File: src/rtl/matrix_col_scan.sv
// Time-multiplexed LED column scanner with per-slot blanking
// and a double-buffered frame committed only at frame start.
module matrix_col_scan #(
  parameter int NUM_COLS = 5,
  parameter int NUM_ROWS = 7,
  parameter int DWELL    = 50000,
  parameter int BLANK    = 2
) (
  input  logic                         clk,
  input  logic                         reset_n,
  input  logic                         enable,
  input  logic                         load,
  input  logic [NUM_COLS*NUM_ROWS-1:0] frame_data,
  output logic [NUM_COLS-1:0]          col_n,
  output logic [NUM_ROWS-1:0]          row,
  output logic [$clog2(NUM_COLS)-1:0]  col_idx,
  output logic                         frame_start,
  output logic                         pending
);

  localparam int IW = $clog2(NUM_COLS);
  localparam int CW = (DWELL > 1) ? $clog2(DWELL) : 1;

  logic                               run;
  logic [IW-1:0]                      idx, idx_d;
  logic [CW-1:0]                      cnt, cnt_d;
  logic [NUM_COLS-1:0][NUM_ROWS-1:0]  disp, pend;
  logic                               pend_f;
  logic                               slot_end, last, commit;

  assign slot_end = (cnt == CW'(DWELL - 1));
  assign last     = (idx == IW'(NUM_COLS - 1));
  // new frame is taken on scan wrap or on scan (re)start
  assign commit   = (run & slot_end & last) | (~run & enable);

  always_comb begin
    idx_d = idx;
    cnt_d = cnt;
    if (!run || !enable) begin
      idx_d = '0;
      cnt_d = '0;
    end else if (slot_end) begin
      cnt_d = '0;
      idx_d = last ? '0 : idx + 1'b1;
    end else begin
      cnt_d = cnt + 1'b1;
    end
  end

  always_ff @(posedge clk) begin
    if (!reset_n) begin
      run    <= 1'b0;
      idx    <= '0;
      cnt    <= '0;
      disp   <= '0;
      pend   <= '0;
      pend_f <= 1'b0;
    end else begin
      run <= enable;
      idx <= idx_d;
      cnt <= cnt_d;
      if (commit && pend_f) begin
        disp   <= pend;
        pend_f <= 1'b0;
      end
      // a load on the commit edge refills pend after the old one moved
      if (load) begin
        pend   <= frame_data;
        pend_f <= 1'b1;
      end
    end
  end

  always_comb begin
    col_n = '1;
    row   = '0;
    if (run && (int'(cnt) >= BLANK)) begin
      col_n[idx] = 1'b0;
      row        = disp[idx];
    end
  end

  assign col_idx     = idx;
  assign frame_start = run & (idx == '0) & (cnt == '0);
  assign pending     = pend_f;

endmodule
File: config.mk
export PLATFORM = ihp-sg13g2
export DESIGN_NAME = matrix_col_scan
export DESIGN_NICKNAME = d
export VERILOG_FILES = /design/src/rtl/matrix_col_scan.sv
export SDC_FILE = /design/constraint.sdc
export NUM_CORES = 1
export LEC_CHECK = 0
export CAP_MARGIN = 40
export CORE_MARGIN = 20
export CORE_UTILIZATION = 25
export CTS_CLUSTER_DIAMETER = 150
export DETAILED_ROUTE_END_ITERATION = 6
export DONT_BUFFER_PORTS = 1
export GPL_TIMING_DRIVEN = 0
export HOLD_SLACK_MARGIN = 0.05
export PLACE_DENSITY = 0.45
export SLEW_MARGIN = 20
export SYNTH_ARGS = -nofsm -noshare
export SYNTH_HDL_FRONTEND = slang
export SYNTH_SLANG_ARGS = --single-unit
File: constraint.sdc
create_clock -name clk -period 1.3 [get_ports clk]
set_input_delay 0.195 -clock clk [delete_from_list [all_inputs] [get_ports clk]]
set_output_delay 0.195 -clock clk [all_outputs]
set_load 0.05 [all_outputs]
Word-level counts from Yosys, hierarchy flattened --
Cells that the tools add are included.
Storage, ports and cells: flip-flop bits (word level) 91, latch bits 0, RAM bits 0, memory bits (read-only) 0, input port bits 39, output and inout bits 17, logic and storage cells 50, memories 0
Operators by class: add/subtract/negate cells 2, multipliers 0, divide/modulo/power cells 0, order comparisons 3, equality and inequality tests 2, shift operators 0, mux-type cells 9, bitwise logic cells 9, reduce and logical (&&, ||, !) cells 11
Operators by type and width (number):
- binary-select mux 7 bit (select 3 bit) | 1
- adder 16 x 1 -> 16 bit, second input constant | 1
- == test 16 bit, second input constant | 1
- >= comparator 16 x 2 -> 1 bit, second input constant | 1
- logical NOT 16 bit | 1
- two-way mux 7 bit | 2
- bitwise AND 1 bit | 5
- two-way mux 5 bit | 1
- inverter 5 bit | 1
- less-than comparator 3 x 4 -> 1 bit, second input constant | 1
- adder 3 x 1 -> 3 bit, second input constant | 1
- demux 1 bit (select 3 bit) | 1
- == test 3 bit, second input constant | 1
- >= comparator 3 x 1 -> 1 bit, second input constant | 1
- logical AND 1 bit | 3
- logical NOT 3 bit | 1
- two-way mux 1 bit | 3
- two-way mux 3 bit | 1
- OR reduction 3 bit | 1
- logical NOT 1 bit | 2
- inverter 1 bit | 2
- nonzero test 2 bit | 1
- OR reduction 2 bit | 1
- logical OR 1 bit | 1
- OR 1 bit | 1

Depth between registers and ports, before layout --
Gate-level depths: netlist of run 1.
depth after elaboration 7, mapped depth 8, gate-level depth less buffers 4

Worst setup path before layout of run 1 --
Ideal clock, no wire load.
path kind register -> output, start reg idx[2] (netlist: col_idx[2]), end out row[0], data arrival time 1.398 ns, required time 1.105 ns, setup slack -0.293 ns, cell stages (with the launch flop) 6, path buffers 2, cells stage by stage dfrbpq_1 > buf_1 > and2_1 > nand3_1 > buf_1 > o21ai_1
On the way: cells in the longest elaborated chain, start to end 3
RTL lines:
- from (decl) | line 25 | logic [IW-1:0] idx, idx_d;
- from (signal assigned) | line 60 | idx <= idx_d;
- binary-select mux 7 bit (select 3 bit) | line 79 | row = disp[idx];
- two-way mux 7 bit (implied by the code) | line 79
- two-way mux 7 bit | line 77 | if (run && (int'(cnt) >= BLANK)) begin
- to (decl) | line 15 | output logic [NUM_ROWS-1:0] row,
Every way passes these cells. The select of a mux whose other input is x is not followed.

Final worst setup path of run 1 --
start reg cnt[1], end out row[0]
On the way: cells in the longest elaborated chain, start to end 3
RTL lines:
- from (decl) | line 26 | logic [CW-1:0] cnt, cnt_d;
- from (signal assigned) | line 61 | cnt <= cnt_d;
- >= comparator 16 x 2 -> 1 bit | line 77
- logical AND 1 bit | line 77
- two-way mux 7 bit | line 77
Every way passes these cells.

==> results of run 1 <==
power breakdown:
group	switching, mW	total [mW]	internal [mW]
clock network	0.905	2.84	1.93
logic	0.149	0.341	0.191
registers	0.0357	3.93	3.89
total	1.09	7.11	6.01
through the flow:
stage,hold slack (ns),utilization,instances,worst slack (ns),cell area (µm²)
global placement,0.301,0.279,527,-0.244,9420
CTS,0.0668,0.321,598,-0.468,10800
finish,0.0918,0.325,607,-0.437,11000
global route,0.0661,0.325,607,-0.554,11000
floorplan,0.291,-,527,-0.00583,9420
detailed placement,0.303,0.284,551,-0.589,9600
final timing paths:
| kind | cells past startpoint | end | from |
|---|---|---|---|
| min reg2reg | 2 | cnt[3] | cnt[3] |
| max | 8 | row[0] | cnt[1] |
| min | 2 | pend[5] | frame_data[5] |
| max reg2reg | 8 | disp[25] | cnt[11] |
timing repair:
action,4_1_cts,5_1_grt
setup endpoints to repair,48,55
resized for setup,52,16
pin swaps,17,8
setup buffers,20,12
hold buffers,1,0
hold endpoints to repair,1,0
logic make-up after synthesis:
kind of cell | synth area share
xor gates and xnor gates | 0.0250
and+or+nand+nor | 0.203
AOI/OAI and AO/OA | 0.0148
other | 0.000833
buffers and inverters | 0.0664
muxes | 0.179
DFF | 0.512
layout make-up:
cell class	instances	area share
sequential	91	0.409
multi-input combinational	294	0.341
clock buffer	26	0.0742
clock inverter	5	0.00248
tie	91	0.0601
timing repair buffer	55	0.0613
inverter	12	0.00595
buffer	33	0.0462
layer usage:
layer	vias to the layer above	GRT usage	wire [µm]
Metal5	-	0	0
Metal1	1792	-	-
Metal3	14	0.0810	8210
Metal4	0	0	35
Metal2	1382	0.107	8750
flip-flops by register name, indices dropped and copies added, names as in the netlist:
| register | flops |
|---|---|
| col_idx | 3 |
| pend | 35 |
| disp | 35 |
| run | 1 |
| cnt | 16 |
| pending | 1 |
cells in the final DEF (no fill, tap or decap), drive strengths merged:
master         n
nor4           8
o21ai         11
xor2           5
a21oi          2
nor2          21
inv           17
and2         109
nor3           6
nand2          9
tiehi         91
buf          113
dfrbpq        91
nor2b          2
nand3         15
mux4           7
and3           1
nand3b         1
nand4         10
mux2          71
dlygate4sd3    1
xnor2         10
a22oi          1
and4           5
worst max-delay path, stage by stage (launching register included):
cell and delay (ns):
dfrbpq_1 0.18, buf_8 0.08, nor4_2 0.03, nand4_1 0.04, buf_4 0.10, buf_8 0.07, nand3_1 0.11, buf_8 0.13
o21ai_1 0.49
==> flow_metrics.env, run 1 <==
export IMPL_insertion_delay_ns=0.30
export IMPL_synth_cell_types=30
export IMPL_clock_skew_final_ns=0.00399
export IMPL_io_pins=56
export IMPL_cts_root_buffer="buf_8"
export IMPL_violations="max-fanout violations, negative setup slack"
export IMPL_multiInputGateArea_um2=3750
export IMPL_antenna_left=0
export IMPL_grt_pass1_wl_um=26000
export IMPL_tns_ns=-4.37
export IMPL_htreeDepth=4
export IMPL_drv_fanout=1
export IMPL_vias_per_cell=5.25
export IMPL_final_period_utilization=1.34
export IMPL_nNetsFinal=634
export IMPL_yosysWarningCount=1
export IMPL_netlist_instances=437
export IMPL_start_util=0.258
export IMPL_dieArea_um2=51400
export IMPL_yosysSeqAreaShare=0.512
export IMPL_fin_crit_ns=1.74
export IMPL_setup_viol=13
export IMPL_io_buffers=0
export IMPL_areaGrowthSynthToFinish_pct=26.1
export IMPL_critPathCaptureType="output pin"
export IMPL_vias=3188
export IMPL_grt_pass1_vias=3542
export IMPL_path_class="flop to output pin"
export IMPL_wl_per_cell_um=28.0
export IMPL_p_leak_nw=1490
export IMPL_yosysTopAreaCell="dfrbpq_1"
export IMPL_ys_flop_type="dfrbpq_1"
export IMPL_rsz0062_at_grt="true"
export IMPL_syn_area_per_cell_um2=19.9
export IMPL_drive_gt1_frac=0.150
export IMPL_core_rowCount=48
export IMPL_core_um2=33800
export IMPL_drc=0
export IMPL_worstPathMaxFanout=8
export IMPL_area_sequential_um2=4490
export IMPL_hpwl_um=13400
export IMPL_worst_pin_slew_ns=0.612
export IMPL_gp_congestion=0.494
export IMPL_crit_arrival_ns=1.54
export IMPL_clk_pin_slew_ns=0.03
export IMPL_drt_iter0_markers=90
export IMPL_synthTopCellsByCount="and2_1 (109), dfrbpq_1 (91), mux2_1 (71)"
export IMPL_slew_viol_final=0
export IMPL_setup_ws_ns=-0.437
export IMPL_first_pass_iters=4
export IMPL_cts_sinks=91
export IMPL_yosysTopAreaCellShare=0.512
export IMPL_startpoint_type="flop"
export IMPL_min_path_type="input port to flop"
export IMPL_netlist_area_um2=8710
export IMPL_max_freq_mhz=576
export IMPL_n_fill_cell=2211
export IMPL_grt_max_degree=17
export IMPL_reg2reg_slack_ns=0
export IMPL_taps=0
export IMPL_wl_um=17000
export IMPL_status="finished, violations left"
export IMPL_yosysMostFrequentCell="and2_1"
export IMPL_cts_tree="done"
export IMPL_power_density_nw_per_um2=647
export IMPL_cp_required_ns=1.11
export IMPL_cts_buffer_depth=2
export IMPL_slew_headroom=0.756
export IMPL_die_x_um=227
export IMPL_grt_overflow=0
export IMPL_final_hold_violation_count=0
export IMPL_n_antenna_cell=0
export IMPL_cts_buffers=17
export IMPL_die_h_um=227
export IMPL_grt_antenna_before_repair=0
export IMPL_ys_ff_latch=91
export IMPL_peakVddDrop_mv=9.24
export IMPL_max_cap_violations=0
export IMPL_track_usage=0.0463
export IMPL_power_total_mw=7.11
export IMPL_synthTopCellsByArea="dfrbpq_1 (51%), mux2_1 (15%), and2_1 (11%), mux4_1 (3.1%), buf_1 (2.1%)"
Note: power is estimated with default switching activity, not from simulation.
==> run 2: changes to the inputs <==
--- a/config.mk
+++ b/config.mk
@@ -7,13 +7,13 @@
 export LEC_CHECK = 0
 export CAP_MARGIN = 40
 export CORE_MARGIN = 20
-export CORE_UTILIZATION = 25
+export CORE_UTILIZATION = 50
 export CTS_CLUSTER_DIAMETER = 150
 export DETAILED_ROUTE_END_ITERATION = 6
 export DONT_BUFFER_PORTS = 1
 export GPL_TIMING_DRIVEN = 0
 export HOLD_SLACK_MARGIN = 0.05
-export PLACE_DENSITY = 0.45
+export PLACE_DENSITY = 0.74
 export SLEW_MARGIN = 20
 export SYNTH_ARGS = -nofsm -noshare
 export SYNTH_HDL_FRONTEND = slang
==> run 2 against run 1 <==
Effect of this change: the run still ends with max-fanout violations, negative setup slack unresolved; non-clock buffer count increased by 33; final cell count increased by 4.0%; first-iteration DRC count increased by 23%; die area decreased by 42%; largest cell class unchanged.
==> flow_metrics.env, run 2 (synthesized netlist as in run 1, its figures left out) <==
export IMPL_htreeDepth=4
export IMPL_n_antenna_cell=0
export IMPL_setup_viol=48
export IMPL_cp_required_ns=1.11
export IMPL_layout_commonest_cell="and2_1"
export IMPL_dieArea_um2=29600
export IMPL_gp_congestion=0.499
export IMPL_worst_pin_slew_ns=0.616
export IMPL_drive_gt1_frac=0.139
export IMPL_power_density_nw_per_um2=539
export IMPL_vias_per_cell=5.39
export IMPL_vias=3404
export IMPL_nNetsFinal=667
export IMPL_crit_top_cell="buf_8"
export IMPL_crit_chain="buf_8, buf_1, buf_8, buf_16, nor2b_2, buf_8, and2_2, nand3_1"
export IMPL_crit_arrival_ns=1.57
export IMPL_grt_max_degree=17
export IMPL_slew_viol_final=0
export IMPL_core_um2=16900
export IMPL_first_pass_iters=4
export IMPL_crit_slowest_cell="nand3_1"
export IMPL_grt_antenna_before_repair=0
export IMPL_setup_ws_ns=-0.467
export IMPL_drc=0
export IMPL_final_period_utilization=1.36
export IMPL_cts_buffers=17
export IMPL_grt_overflow=0
export IMPL_worstPathMaxFanout=7
export IMPL_final_hold_violation_count=0
export IMPL_min_path_type="input port to flop"
export IMPL_p_leak_nw=452
export IMPL_track_usage=0.0769
export IMPL_die_h_um=172
export IMPL_hpwl_um=12300
export IMPL_clk_pin_slew_ns=0.04
export IMPL_clock_skew_final_ns=0.00460
export IMPL_post_place_ws_ns=-0.515
export IMPL_max_freq_mhz=566
export IMPL_status="finished, violations left"
export IMPL_multiInputGateArea_um2=3740
export IMPL_io_buffers=0
export IMPL_slew_headroom=0.755
export IMPL_die_x_um=172
export IMPL_violations="max-fanout violations, negative setup slack"
export IMPL_wl_um=16000
export IMPL_dpl_instance_area_um2=9600
export IMPL_cts_buffer_depth=2
export IMPL_cts_root_buffer="buf_4"
export IMPL_startpoint_type="flop"
export IMPL_start_util=0.515
export IMPL_core_rowCount=34
export IMPL_critPathMaxStageDelay_ns=0.39
export IMPL_taps=0
export IMPL_area_sequential_um2=4480
export IMPL_areaGrowthSynthToFinish_pct=26.6
export IMPL_cts_sinks=91
export IMPL_design_area_um2=11000
export IMPL_reg_top3="disp x35, pend x35, cnt x16"
export IMPL_rsz0062_at_grt="true"
export IMPL_worst_hold_slack_ns=0.0681
export IMPL_cts_tree="done"
export IMPL_drt_iter0_markers=111
export IMPL_grt_pass1_wl_um=25000
export IMPL_fin_crit_ns=1.77
export IMPL_peakVddDrop_mv=6.23
export IMPL_path_class="flop to output pin"
export IMPL_io_pins=56
export IMPL_antenna_left=0
export IMPL_wl_per_cell_um=25.4
export IMPL_tns_ns=-8.92
export IMPL_grt_pass1_vias=3594
export IMPL_most_common_layout_cells="and2_1 (107), tiehi (91), dfrbpq_1 (78), mux2_1 (71), buf_1 (54)"
export IMPL_insertion_delay_ns=0.34
export IMPL_max_cap_violations=0
export IMPL_n_fill_cell=786
export IMPL_drv_fanout=1
export IMPL_critPathCaptureType="output pin"
run 2: through the flow:
stage	power (mW)	utilization	std cells
floorplan	4.19	-	527
global placement	4.24	0.558	527
detailed placement	4.27	0.568	551
CTS	5.97	0.637	612
global route	6.14	0.652	631
finish	5.95	0.652	631
run 2: critical path: cells and delay by family, from the launching register on:
family	cells	cell delay, ns
DFF	1	0.26
buffers and inverters	5	0.42
and+or+nand+nor	3	0.56
run 2: power by group:
part | total (mW) | switching (mW) | internal [mW]
sequential | 3.92 | 0.0343 | 3.88
combinational | 0.386 | 0.158 | 0.228
clock | 1.64 | 0.700 | 0.940
total | 5.95 | 0.893 | 5.05
run 2: routing by layer:
metal | routed length [µm] | global-route usage | part of all wire
Metal2 | 8840 | 0.201 | 0.55
Metal3 | 6750 | 0.117 | 0.42
Metal4 | 460 | 0 | 0.029
Metal5 | 0 | 0 | 0
run 2: worst paths after layout:
check,startpoint,endpoint,slack [ns],cells past startpoint
worst min register to register,cnt[15],cnt[15],0.35,2
worst max-delay path,col_idx[2],col_n[2],-0.47,8
worst min-delay path,frame_data[4],pend[4],0.07,2
worst max register to register,col_idx[1],disp[19],-0.14,10
run 2: cell type report:
cell class / count / share of cell area
clock buffer: 17 / 0.0355
clock inverter: 5 / 0.00247
sequential: 91 / 0.407
inverter: 12 / 0.00592
tie: 91 / 0.0599
timing repair buffer: 87 / 0.101
multi-input combinational: 294 / 0.340
buffer: 34 / 0.0494
run 2: what timing repair did:
| item | CTS | global route |
|---|---|---|
| setup buffers | 18 | 13 |
| endpoints found under the hold margin | 26 | 8 |
| gates resized for setup | 48 | 14 |
| pin swaps | 20 | 10 |
| endpoints found under the setup margin | 51 | 57 |
| hold buffers | 26 | 8 |
==> run 3: changes to the inputs <==
--- a/config.mk
+++ b/config.mk
@@ -6,6 +6,7 @@
 export NUM_CORES = 1
 export LEC_CHECK = 0
 export CAP_MARGIN = 40
+export CORE_ASPECT_RATIO = 0.9
 export CORE_MARGIN = 20
 export CORE_UTILIZATION = 50
 export CTS_CLUSTER_DIAMETER = 150
==> run 3 against run 2 <==
Effect of this change: the run still ends with max-fanout violations, negative setup slack unresolved; worst setup slack gained 0.0082 ns; clock skew grew 0.0020 ns; final cell count shrank 2.5%; core utilization grew 0.97 points; routed wire length grew 0.92%; die area is essentially flat; register-to-register slack lost 0.04 ns; sequential power is essentially flat; count of clock-buffer cells in the layout grew 10; largest power group unchanged.
==> flow_metrics.env, run 3 (synthesized netlist as in run 1, its figures left out) <==
export IMPL_power_total_mw=7.10
export IMPL_final_core_util=0.662
export IMPL_gp_congestion=0.493
export IMPL_p_leak_nw=444
export IMPL_n_fill_cell=759
export IMPL_io_pins=56
export IMPL_max_cap_violations=0
export IMPL_use_metal4=0
export IMPL_startpoint="col_idx[2]"
export IMPL_most_common_layout_cells="and2_1 (108), tiehi (91), dfrbpq_1 (75), buf_1 (74), mux2_1 (71)"
export IMPL_rsz0062_at_grt="true"
export IMPL_wl_um=16200
export IMPL_min_path_type="input port to flop"
export IMPL_vias=3330
export IMPL_drc=0
export IMPL_die_h_um=165
export IMPL_dieArea_um2=29600
export IMPL_cp_required_ns=1.11
export IMPL_cts_buffer_depth=2
export IMPL_crit_arrival_ns=1.56
export IMPL_dp_cells=551
export IMPL_grtUsagemetal3=0.117
export IMPL_clk_pin_slew_ns=0.03
export IMPL_peakVddDrop_mv=9.60
export IMPL_wl_per_cell_um=26.3
export IMPL_status="finished, violations left"
export IMPL_cts_root_buffer="buf_8"
export IMPL_setup_viol=48
export IMPL_grt_busiest_layer="Metal2"
export IMPL_hpwl_um=11600
export IMPL_nNetsFinal=641
export IMPL_layout_commonest_cell="and2_1"
export IMPL_max_freq_mhz=568
export IMPL_drt_iter0_markers=127
export IMPL_core_um2=16800
export IMPL_final_hold_violation_count=0
export IMPL_final_cells=615
export IMPL_start_util=0.519
export IMPL_io_buffers=0
export IMPL_cts_tree="done"
export IMPL_violations="max-fanout violations, negative setup slack"
export IMPL_grt_antenna_before_repair=0
export IMPL_drv_fanout=1
export IMPL_path_class="flop to output pin"
export IMPL_reg_top3="disp x35, pend x35, cnt x16"
export IMPL_insertion_delay_ns=0.30
export IMPL_grt_pass1_vias=3505
export IMPL_area_sequential_um2=4490
export IMPL_final_period_utilization=1.35
export IMPL_grt_pass1_wl_um=24500
export IMPL_post_place_ws_ns=-0.456
export IMPL_setup_ws_ns=-0.459
export IMPL_power_density_nw_per_um2=640
export IMPL_cts_sinks=91
export IMPL_die_x_um=179
export IMPL_r2r_start="col_idx[1]"
export IMPL_worstPathMaxFanout=8
export IMPL_slew_viol_final=0
export IMPL_grt_use_metal2=0.196
export IMPL_core_rowCount=32
export IMPL_fin_crit_ns=1.76
export IMPL_critPathCaptureType="output pin"
export IMPL_cts_buffers=17
export IMPL_track_usage=0.0760
export IMPL_startpoint_type="flop"
export IMPL_grt_max_degree=17
export IMPL_worst_hold_slack_ns=0.0967
export IMPL_areaGrowthSynthToFinish_pct=27.5
export IMPL_first_pass_iters=4
export IMPL_hp_start="frame_data[31]"
export IMPL_multiInputGateArea_um2=3720
export IMPL_n_antenna_cell=0
export IMPL_worst_pin_slew_ns=0.632
export IMPL_grt_overflow=0
export IMPL_clock_skew_final_ns=0.00663
export IMPL_htreeDepth=4
export IMPL_vias_per_cell=5.41
export IMPL_drive_gt1_frac=0.137
export IMPL_antenna_left=0
export IMPL_taps=0
export IMPL_slew_headroom=0.748
==> run 3: cell count changes in the layout (fill, tap and decap cells not counted), sizes merged <==
cell,delta
dlygate4sd3,-33
buf,+17
==> run 3: worst max-delay path, cell delays in order, from the launching register on <==
cell      delay, ns
dfrbpq_2       0.27
buf_8          0.11
and2_1         0.10
nand3_1        0.14
buf_8          0.14
o21ai_1        0.50
==> run 3: where the power goes <==
part           switching (mW)  internal (mW)
sequential             0.0343           3.89
combinational           0.155          0.204
clock                   0.881           1.94
total                    1.07           6.03
==> run 3: path summary, 6_finish.rpt <==
path	to	cells past startpoint	slack, ns
min reg2reg	cnt[0]	2	0.34
max	row[0]	5	-0.46
max reg2reg	disp[2]	11	-0.18
min	pend[31]	2	0.1
==> run 3: routing by layer <==
metal   vias up  routed length (µm)
Metal5        -                   0
Metal4        0                 408
Metal3       78                6920
Metal2     1445                8860
Metal1     1807                   -
==> run 3: final cells by class <==
type	count	area share
tie cells	91	0.0595
multi-input cells	294	0.335
plain buffers	33	0.0453
inverters	12	0.00588
flip-flops and latches	91	0.404
clock inverters	5	0.00245
repair buffers	62	0.0737
clock buffers	27	0.0740
==> run 3: what timing repair did <==
item	CTS	global route
hold buffers	1	0
resized for setup	52	11
hold endpoints to repair	1	0
pin swaps	15	7
setup buffers	25	30
setup endpoints to repair	45	56
==> run 3: stage by stage <==
step	area, µm²	setup TNS [ns]
after CTS	10900	-9.98
after floorplan	9420	-0.0408
after global routing	11100	-13.84
after global placement	9420	-1.24
after detailed placement	9600	-12.22
final	11100	-9.95
